$ cat src/rtl/usb_utm_tx.sv
// USB 2.0 full-speed transmit serializer: SYNC, bit stuffing, NRZI and EOP
// generation behind a UTMI-style TxValid/TxReady byte handshake.
module usb_utm_tx #(
    parameter int CLK_PER_BIT  = 4,
    parameter int EOP_SE0_BITS = 2
) (
    input  logic       clk_48m,
    input  logic       rst_n,
    input  logic       tx_valid,
    input  logic [7:0] tx_data,
    output logic       tx_ready,
    output logic       tx_active,
    output logic       dp_tx,
    output logic       dn_tx,
    output logic       tx_oe
);

    localparam int CNT_W = $clog2(CLK_PER_BIT);
    localparam int EOP_W = $clog2(EOP_SE0_BITS + 1);
    localparam logic [CNT_W-1:0] LAST_CNT  = CNT_W'(CLK_PER_BIT - 1);
    localparam logic [CNT_W-1:0] READY_CNT = CNT_W'(CLK_PER_BIT - 2);
    localparam logic [EOP_W-1:0] EOP_LAST  = EOP_W'(EOP_SE0_BITS - 1);

    typedef enum logic [2:0] {
        S_IDLE,
        S_SYNC,
        S_DATA,
        S_EOP_SE0,
        S_EOP_J
    } state_t;

    state_t           r_state;
    logic [CNT_W-1:0] r_bit_cnt;
    logic [EOP_W-1:0] r_eop_cnt;
    logic [2:0]       r_bit_idx;
    logic [7:0]       r_byte;
    logic [2:0]       r_ones;
    logic             r_stuff;
    logic             r_dp;
    logic             r_dn;
    logic             r_oe;
    logic             r_active;
    logic             r_ready;

    logic       w_period_end;
    logic       w_ready_slot;
    logic       w_stuff_next;
    logic       w_byte_end;
    logic [2:0] w_next_idx;
    logic       w_send_bit;

    assign w_period_end = (r_bit_cnt == LAST_CNT);
    assign w_ready_slot = (r_bit_cnt == READY_CNT);
    assign w_stuff_next = !r_stuff && (r_ones == 3'd6);
    // A byte ends after bit 7, or after the stuff bit that bit 7 triggered.
    assign w_byte_end   = (r_bit_idx == 3'd7) && !w_stuff_next;
    assign w_next_idx   = r_bit_idx + 3'd1;
    assign w_send_bit   = w_byte_end ? tx_data[0] : r_byte[w_next_idx];

    always_ff @(posedge clk_48m or negedge rst_n) begin
        if (!rst_n) begin
            r_state   <= S_IDLE;
            r_bit_cnt <= '0;
            r_eop_cnt <= '0;
            r_bit_idx <= 3'd0;
            r_byte    <= 8'h00;
            r_ones    <= 3'd0;
            r_stuff   <= 1'b0;
            r_dp      <= 1'b1;
            r_dn      <= 1'b0;
            r_oe      <= 1'b0;
            r_active  <= 1'b0;
            r_ready   <= 1'b0;
        end else begin
            r_ready <= 1'b0;
            case (r_state)
                S_IDLE: begin
                    r_bit_cnt <= '0;
                    r_dp      <= 1'b1;
                    r_dn      <= 1'b0;
                    r_oe      <= 1'b0;
                    r_active  <= 1'b0;
                    if (tx_valid) begin
                        // SYNC bit 0 is a raw 0, so the line leaves J for K at once.
                        r_state   <= S_SYNC;
                        r_oe      <= 1'b1;
                        r_active  <= 1'b1;
                        r_dp      <= 1'b0;
                        r_dn      <= 1'b1;
                        r_byte    <= 8'h80;
                        r_bit_idx <= 3'd0;
                        r_ones    <= 3'd0;
                        r_stuff   <= 1'b0;
                    end
                end
                S_SYNC, S_DATA: begin
                    r_bit_cnt <= w_period_end ? '0 : r_bit_cnt + 1'b1;
                    if (w_ready_slot && w_byte_end) begin
                        r_ready <= 1'b1;
                    end
                    if (w_period_end) begin
                        r_stuff <= 1'b0;
                        if (w_stuff_next) begin
                            r_dp    <= ~r_dp;
                            r_dn    <= ~r_dn;
                            r_ones  <= 3'd0;
                            r_stuff <= 1'b1;
                        end else if (w_byte_end && !tx_valid) begin
                            r_state   <= S_EOP_SE0;
                            r_dp      <= 1'b0;
                            r_dn      <= 1'b0;
                            r_eop_cnt <= '0;
                        end else begin
                            if (w_byte_end) begin
                                r_state   <= S_DATA;
                                r_byte    <= tx_data;
                                r_bit_idx <= 3'd0;
                            end else begin
                                r_bit_idx <= w_next_idx;
                            end
                            if (w_send_bit) begin
                                r_ones <= r_ones + 3'd1;
                            end else begin
                                r_dp   <= ~r_dp;
                                r_dn   <= ~r_dn;
                                r_ones <= 3'd0;
                            end
                        end
                    end
                end
                S_EOP_SE0: begin
                    r_bit_cnt <= w_period_end ? '0 : r_bit_cnt + 1'b1;
                    if (w_period_end) begin
                        if (r_eop_cnt == EOP_LAST) begin
                            r_state <= S_EOP_J;
                            r_dp    <= 1'b1;
                            r_dn    <= 1'b0;
                        end else begin
                            r_eop_cnt <= r_eop_cnt + 1'b1;
                        end
                    end
                end
                S_EOP_J: begin
                    r_bit_cnt <= w_period_end ? '0 : r_bit_cnt + 1'b1;
                    if (w_period_end) begin
                        r_state  <= S_IDLE;
                        r_oe     <= 1'b0;
                        r_active <= 1'b0;
                    end
                end
                default: begin
                    r_state <= S_IDLE;
                end
            endcase
        end
    end

    assign tx_ready  = r_ready;
    assign tx_active = r_active;
    assign dp_tx     = r_dp;
    assign dn_tx     = r_dn;
    assign tx_oe     = r_oe;

endmodule

$ cat config.mk
export PLATFORM = asap7
export DESIGN_NAME = usb_utm_tx
export DESIGN_NICKNAME = d
export VERILOG_FILES = /design/src/rtl/usb_utm_tx.sv
export SDC_FILE = /design/constraint.sdc
export NUM_CORES = 1
export LEC_CHECK = 0
export ABC_AREA = 1
export BUFFER_PORTS_ARGS = -buffer_cell BUFx4_ASAP7_75t_R
export CORE_UTILIZATION = 30
export CORNER = BC
export DETAILED_ROUTE_END_ITERATION = 7
export PLACE_DENSITY = 0.48
export SLEW_MARGIN = 20
export SYNTH_ARGS = -nofsm -noshare
export SYNTH_HDL_FRONTEND = slang
export SYNTH_SLANG_ARGS = --single-unit
$ cat constraint.sdc
# times in ps, capacitances in fF
create_clock -name clk_48m -period 480 [get_ports clk_48m]
set_input_delay 24 -clock clk_48m [delete_from_list [all_inputs] [get_ports clk_48m]]
set_output_delay 24 -clock clk_48m [all_outputs]
set_load 0.5 [all_outputs]
==> run metrics, run 1 <==
DRT Pass-1 Iters=2; routed len/inst=1.44 µm; crit path time final=254 ps; Sum Neg Setup Slack=0 ps; Vias/cell=5.35; Max VDD drop=2640 µV; Buffers & Inverters on Critical Path=0; M3 wire len=218 µm; maximum root-to-sink buffer count=2; CP Launch Type=register; diode count=0; port bufs=15; CP Cell Sequence=NAND2x2 > NAND2x1 > NOR2x2 > AOI21x1 > NAND2x2 > NAND2x1 > OAI21x1; Critical Path Sink Type=register; Pins Over Slew Limit=0; Num CTS Buffers=3; clock latency at the later pin of the worst-skew pair=38 ps; chip height=11.4 µm; CP Class=register to register; CTS Hold Bufs=1; Layout area overhead=15.9%; share of layout cells above drive strength 1=17.7%; GRT Util Overall=4.38%; drt total wl=449 µm; initial DRC count=34; Final period util=53.0%; Cells after Synth=202; Rows=34; Reg clk slew, reported paths=33 ps; Root Driver=BUFx2; Yosys top cell area share=37.0%; DR WL M4=17 µm; Hold WC Path Type=input pin to register; H-tree depth=1; Sink Count=26; Crit path max-delay family=simple AND/OR/NAND/NOR gates; Final #Nets=256; Die X=11.4 µm; post_cts resized=0; worst-margin pin slew=75.1 ps; post-route antenna net violation count=0; Ys Warns=1; CTS tree=built; first-pass GRT wire length=752 µm; Filler Cell Count=430; Yosys reg bits=26; Worst EP required=506 ps; status=finished clean; Yosys cell types=26; die area=130 µm²; placer congestion estimate=0.532; Post-CTS Setup Bufs=0; unrepaired setup endpoints after global routing=no; CP startpoint=r_state[1]$_DFFE_PN0P_; Mean Syn Cell Area=0.132 µm²; area leader, netlist=DFFASRHQNx1; hold path start=tx_data[1]; max_cap viols=0; CP max stage delay=57 ps; number of global-route vias before repair=1621; pwr dens=18100 mW/mm²; total gr overflow=0; f_max=3930 MHz; Initial Util=30.9%; area occupied by multi-input gates=14.3 µm²; DRC=0; routed via count=1663; RR Startpoint=r_state[1]$_DFFE_PN0P_; Post-Synthesis Cell Area=26.6 µm²; worst relative slew slack=76.5%; critical path peak fanout=14; Top Ports=16; DPL Wire Length=355 µm; Final Setup Violations=0; Util after Layout=35.8%; Sequential Area=9.86 µm²; Worst EP arrival=281 ps; largest net degree at the start of global routing=27; sequential area share after synthesis=37.0%; critical path's slowest cell=DFFASRHQNx1; clock skew=3.28 ps; core area=86.3 µm²; M2 WL=199 µm; Lkg Pwr=14.5 nW; synth top area cells=DFFASRHQNx1 (37%), NAND2x1 (11%), NOR2x1 (8.9%), OAI21x1 (7.9%), INVx1 (5.3%); final hold vios=0
[cells by family after synthesis]
| family | share of synthesized area (%) |
|---|---|
| AO/OA/AOI/OAI | 19.3 |
| XOR/XNOR | 1.20 |
| buffers and inverters | 9.09 |
| flip-flops | 37.0 |
| other | 0.164 |
| AND/OR/NAND/NOR | 33.2 |
[routing by layer]
layer  track usage (%)  vias to the layer above  share of wire, %
M1                   -                      688                 -
M2                10.4                      913                44
M3                8.55                       45                49
M4                1.05                       17               3.8
M5                1.34                        0               3.1
M6                   0                        0                 0
M7                   0                        -                 0
[stage by stage]
| stage | setup slack, ps | instance area, µm² | std cells | total power [mW] | hold WS (ps) |
|---|---|---|---|---|---|
| 6_report | 226 | 30.9 | 311 | 0.558 | 2.71 |
| 5_1_grt | 213 | 30.9 | 311 | 0.584 | 0.503 |
| 4_1_cts | 226 | 30.7 | 309 | 0.563 | 0.936 |
| 3_5_place_dp | 229 | 30.4 | 305 | 0.530 | 33.9 |
| 3_3_place_gp | 233 | 30.4 | 305 | 0.530 | 33.8 |
| 2_1_floorplan | 271 | 27.7 | 227 | 0.504 | -1.79 |
[state kept, by name, summed over array words and instances (netlist names)]
| register | cells |
|---|---|
| dp_tx | 1 |
| r_eop_cnt | 2 |
| r_bit_idx | 3 |
| r_byte | 8 |
| r_stuff | 1 |
| r_state | 3 |
| r_ones | 3 |
| dn_tx | 1 |
| r_bit_cnt | 2 |
| tx_active | 1 |
| tx_ready | 1 |
[cells in the mapped netlist]
cell / count
AO21x1: 11
NAND2x1: 34
OA21x2: 4
DFFASRHQNx1: 26
BUFx2: 2
INVx4: 1
NOR2x1: 27
AOI21x1: 7
OAI22x1: 2
NAND3x1: 8
XOR2x2: 2
NOR2x2: 3
AOI211x1: 1
AND3x1: 4
BUFx12f: 2
NAND2x2: 8
OAI21x1: 18
BUFx6f: 1
AND2x2: 2
INVx1: 32
TIEHIx1: 1
AOI22x1: 1
AND4x1: 1
INVx2: 2
AO32x1: 1
AO22x1: 1
[final cells by class]
| cell class | count | share of cell area, % |
|---|---|---|
| clock buffer | 3 | 0.709 |
| inverter | 35 | 5.20 |
| multi-input combinational | 135 | 46.4 |
| sequential | 26 | 31.9 |
| tap | 68 | 6.42 |
| tie | 26 | 3.68 |
| timing repair buffer | 18 | 5.67 |
[where the power goes]
| group | leakage, nW | internal (mW) | switching [mW] | total [mW] |
|---|---|---|---|---|
| registers | 2.86 | 0.122 | 0.0350 | 0.157 |
| clock network | 0.130 | 0.00864 | 0.0251 | 0.0337 |
| logic | 11.5 | 0.130 | 0.237 | 0.368 |
[path summary, 6_finish.rpt]
kind / cells after the start / to / slack, ps
max in group asynchronous: 3 / dp_tx$_DFFE_PN1P_ / 435
min in group asynchronous: 3 / r_byte[3]$_DFFE_PN0P_ / 11
worst max-delay path: 7 / r_byte[6]$_DFFE_PN0P_ / 226
worst min-delay path: 3 / r_byte[1]$_DFFE_PN0P_ / 3
worst max register to register: 7 / r_byte[6]$_DFFE_PN0P_ / 226
worst min register to register: 1 / r_stuff$_DFFE_PN0P_ / 39
[cell usage in the layout, fill, tap and decap left out, types with 3 or more instances in the layout]
| cell type | count |
|---|---|
| AO21x1 | 11 |
| NAND2x2 | 8 |
| BUFx2 | 6 |
| NAND3x1 | 8 |
| NOR2x2 | 3 |
| AND3x1 | 4 |
| DFFASRHQNx1 | 26 |
| OAI21x1 | 18 |
| TIEHIx1 | 26 |
| AOI21x1 | 7 |
| NAND2x1 | 34 |
| INVx1 | 32 |
| NOR2x1 | 27 |
| OA21x2 | 4 |
| BUFx4 | 15 |
[worst register-to-register path: stages (launching register included)]
cell	delay [ps]
DFFASRHQNx1	57
NAND2x2	24
NAND2x1	22
NOR2x2	34
AOI21x1	36
NAND2x2	45
NAND2x1	17
OAI21x1	8
Power figures use the tool's default switching activity.
==> inputs of run 2 (changes only) <==
PLACE_DENSITY = 0.49   (was 0.48)
clock period = 220 ps   (was 480 ps; I/O delays follow)
==> run 2 against run 1 <==
Compared with the run above: register-to-register slack worse by 210 ps; total power up 140%; highest routed layer unchanged; largest power group unchanged; flip-flop and latch count unchanged; cell area up 9.3%; non-clock buffer count up 33; combinational power rose to 2.6 times the previous value; critical path depth up 3; setup slack worse by 210 ps; clock-buffer cell count unchanged; routed wire length up 4.9%; clock skew about the same.
==> run metrics, run 2 (synthesis results as in run 1) <==
CP Cell Sequence=NOR2x2 > NAND2x2 > INVx4 > NAND2x2 > NOR2x2 > NAND2x1 > NAND2x1 > NOR2x1 > XOR2x2 > NOR2x1; Sequential Area=9.86 µm²; first-pass GRT wire length=803 µm; Final #Nets=289; Worst EP required=246 ps; Top Ports=16; die area=130 µm²; critical path peak fanout=3; Sink Count=26; Layout area overhead=26.6%; initial DRC count=13; chip height=11.4 µm; maximum root-to-sink buffer count=2; f_max=4790 MHz; Largest Register=r_byte; dpl ws=8.38 ps; final hold vios=0; total gr overflow=0; Final period util=94.9%; DPL Wire Length=378 µm; Filler Cell Count=474; Buffers & Inverters on Critical Path=1; Reg clk slew, reported paths=33 ps; Vias/cell=5.22; Root Driver=BUFx2; critical path's slowest cell=DFFASRHQNx1; Sum Neg Setup Slack=0 ps; max reg flops=8; Max VDD drop=7020 µV; clock latency at the later pin of the worst-skew pair=37 ps; CP Launch Type=register; CP Class=register to register; Die X=11.4 µm; Crit path max-delay family=simple AND/OR/NAND/NOR gates; DRT Pass-1 Iters=2; most common cell after layout, fill and taps aside=NAND2x1; Critical Path Sink Type=register; GRT Util Overall=4.63%; H-tree depth=1; drt total wl=471 µm; Final Setup Violations=0; Rows=34; routed via count=1797; placed instance count=320; Worst Slack Setup Final=11.2 ps; CP max stage delay=56 ps; dpl cell area=31.8 µm²; core area=86.3 µm²; clock skew=3.25 ps; worst relative slew slack=72.0%; status=finished clean; DRC=0; share of layout cells above drive strength 1=28.3%; Hold WC Path Type=input pin to register; CTS tree=built; pwr dens=39700 mW/mm²; max_cap viols=0; Num CTS Buffers=3; Worst EP arrival=235 ps; Final Cell Area=33.7 µm²; placer congestion estimate=0.518; most frequent cells in the layout=NAND2x1 (34), INVx1 (32), DFFASRHQNx1 (26), TIEHIx1 (26), NOR2x1 (25); number of global-route vias before repair=1794; largest net degree at the start of global routing=27; Pins Over Slew Limit=0; Initial Util=30.9%; Lkg Pwr=17.1 nW; unrepaired setup endpoints after global routing=no; port bufs=15; fin cells=344; routed len/inst=1.37 µm; crit path time final=209 ps; post-route antenna net violation count=0; worst-margin pin slew=89.6 ps; area occupied by multi-input gates=14.4 µm²; diode count=0
[run 2: area by class of cell]
cell class | count | area share [%]
Inverter | 35 | 4.76
Tap cell | 68 | 5.88
Clock buffer | 3 | 0.649
Sequential cell | 26 | 29.2
Tie cell | 26 | 3.37
Timing Repair Buffer | 51 | 13.3
Multi-Input combinational cell | 135 | 42.8
[run 2: final timing paths]
path / start / endpoint / slack (ps) / cells past startpoint
max: r_bit_idx[0]$_DFFE_PN0P_ / r_ones[1]$_DFFE_PN0P_ / 11 / 10
min: tx_data[2] / r_byte[2]$_DFFE_PN0P_ / 2 / 4
max reg2reg: r_bit_idx[0]$_DFFE_PN0P_ / r_ones[1]$_DFFE_PN0P_ / 11 / 10
min reg2reg: r_stuff$_DFFE_PN0P_ / r_stuff$_DFFE_PN0P_ / 40 / 1
max in group asynchronous: rst_n / dp_tx$_DFFE_PN1P_ / 172 / 3
min in group asynchronous: rst_n / r_ones[2]$_DFFE_PN0P_ / 7 / 3
[run 2: through the flow]
stage | hold WS [ps] | utilization, % | total power [mW]
detailed placement | 21.4 | 36.9 | 1.24
floorplan | -14.8 | - | 1.10
finish | 1.53 | 39.1 | 1.34
global placement | 21.7 | 36.9 | 1.24
CTS | 0.455 | 38.5 | 1.32
global route | 0.00239 | 39.1 | 1.41
[run 2: repair_timing]
item                                    in CTS  in global routing
hold buffers                                16                  1
hold endpoints to repair                    35                  1
setup buffers                                0                  4
resized for setup                            0                  2
endpoints found under the setup margin       0                  8
[run 2: worst register-to-register path, stage delays in order, from the launching register on]
cell and delay, ps:
DFFASRHQNx1 56, NOR2x2 16, NAND2x2 16, INVx4 8
NAND2x2 12, NOR2x2 14, NAND2x1 13, NAND2x1 15
NOR2x1 16, XOR2x2 23, NOR2x1 7
[run 2: power breakdown]
part	internal, mW	switching (mW)	total [mW]
combinational	0.381	0.562	0.943
clock	0.0189	0.0549	0.0737
sequential	0.266	0.0576	0.324
[run 2: layer usage]
metal,wire (µm),GRT usage [%]
M4,16,0.902
M2,204,10.7
M6,0,0
M5,13,1.40
M7,0,0
M3,237,9.48
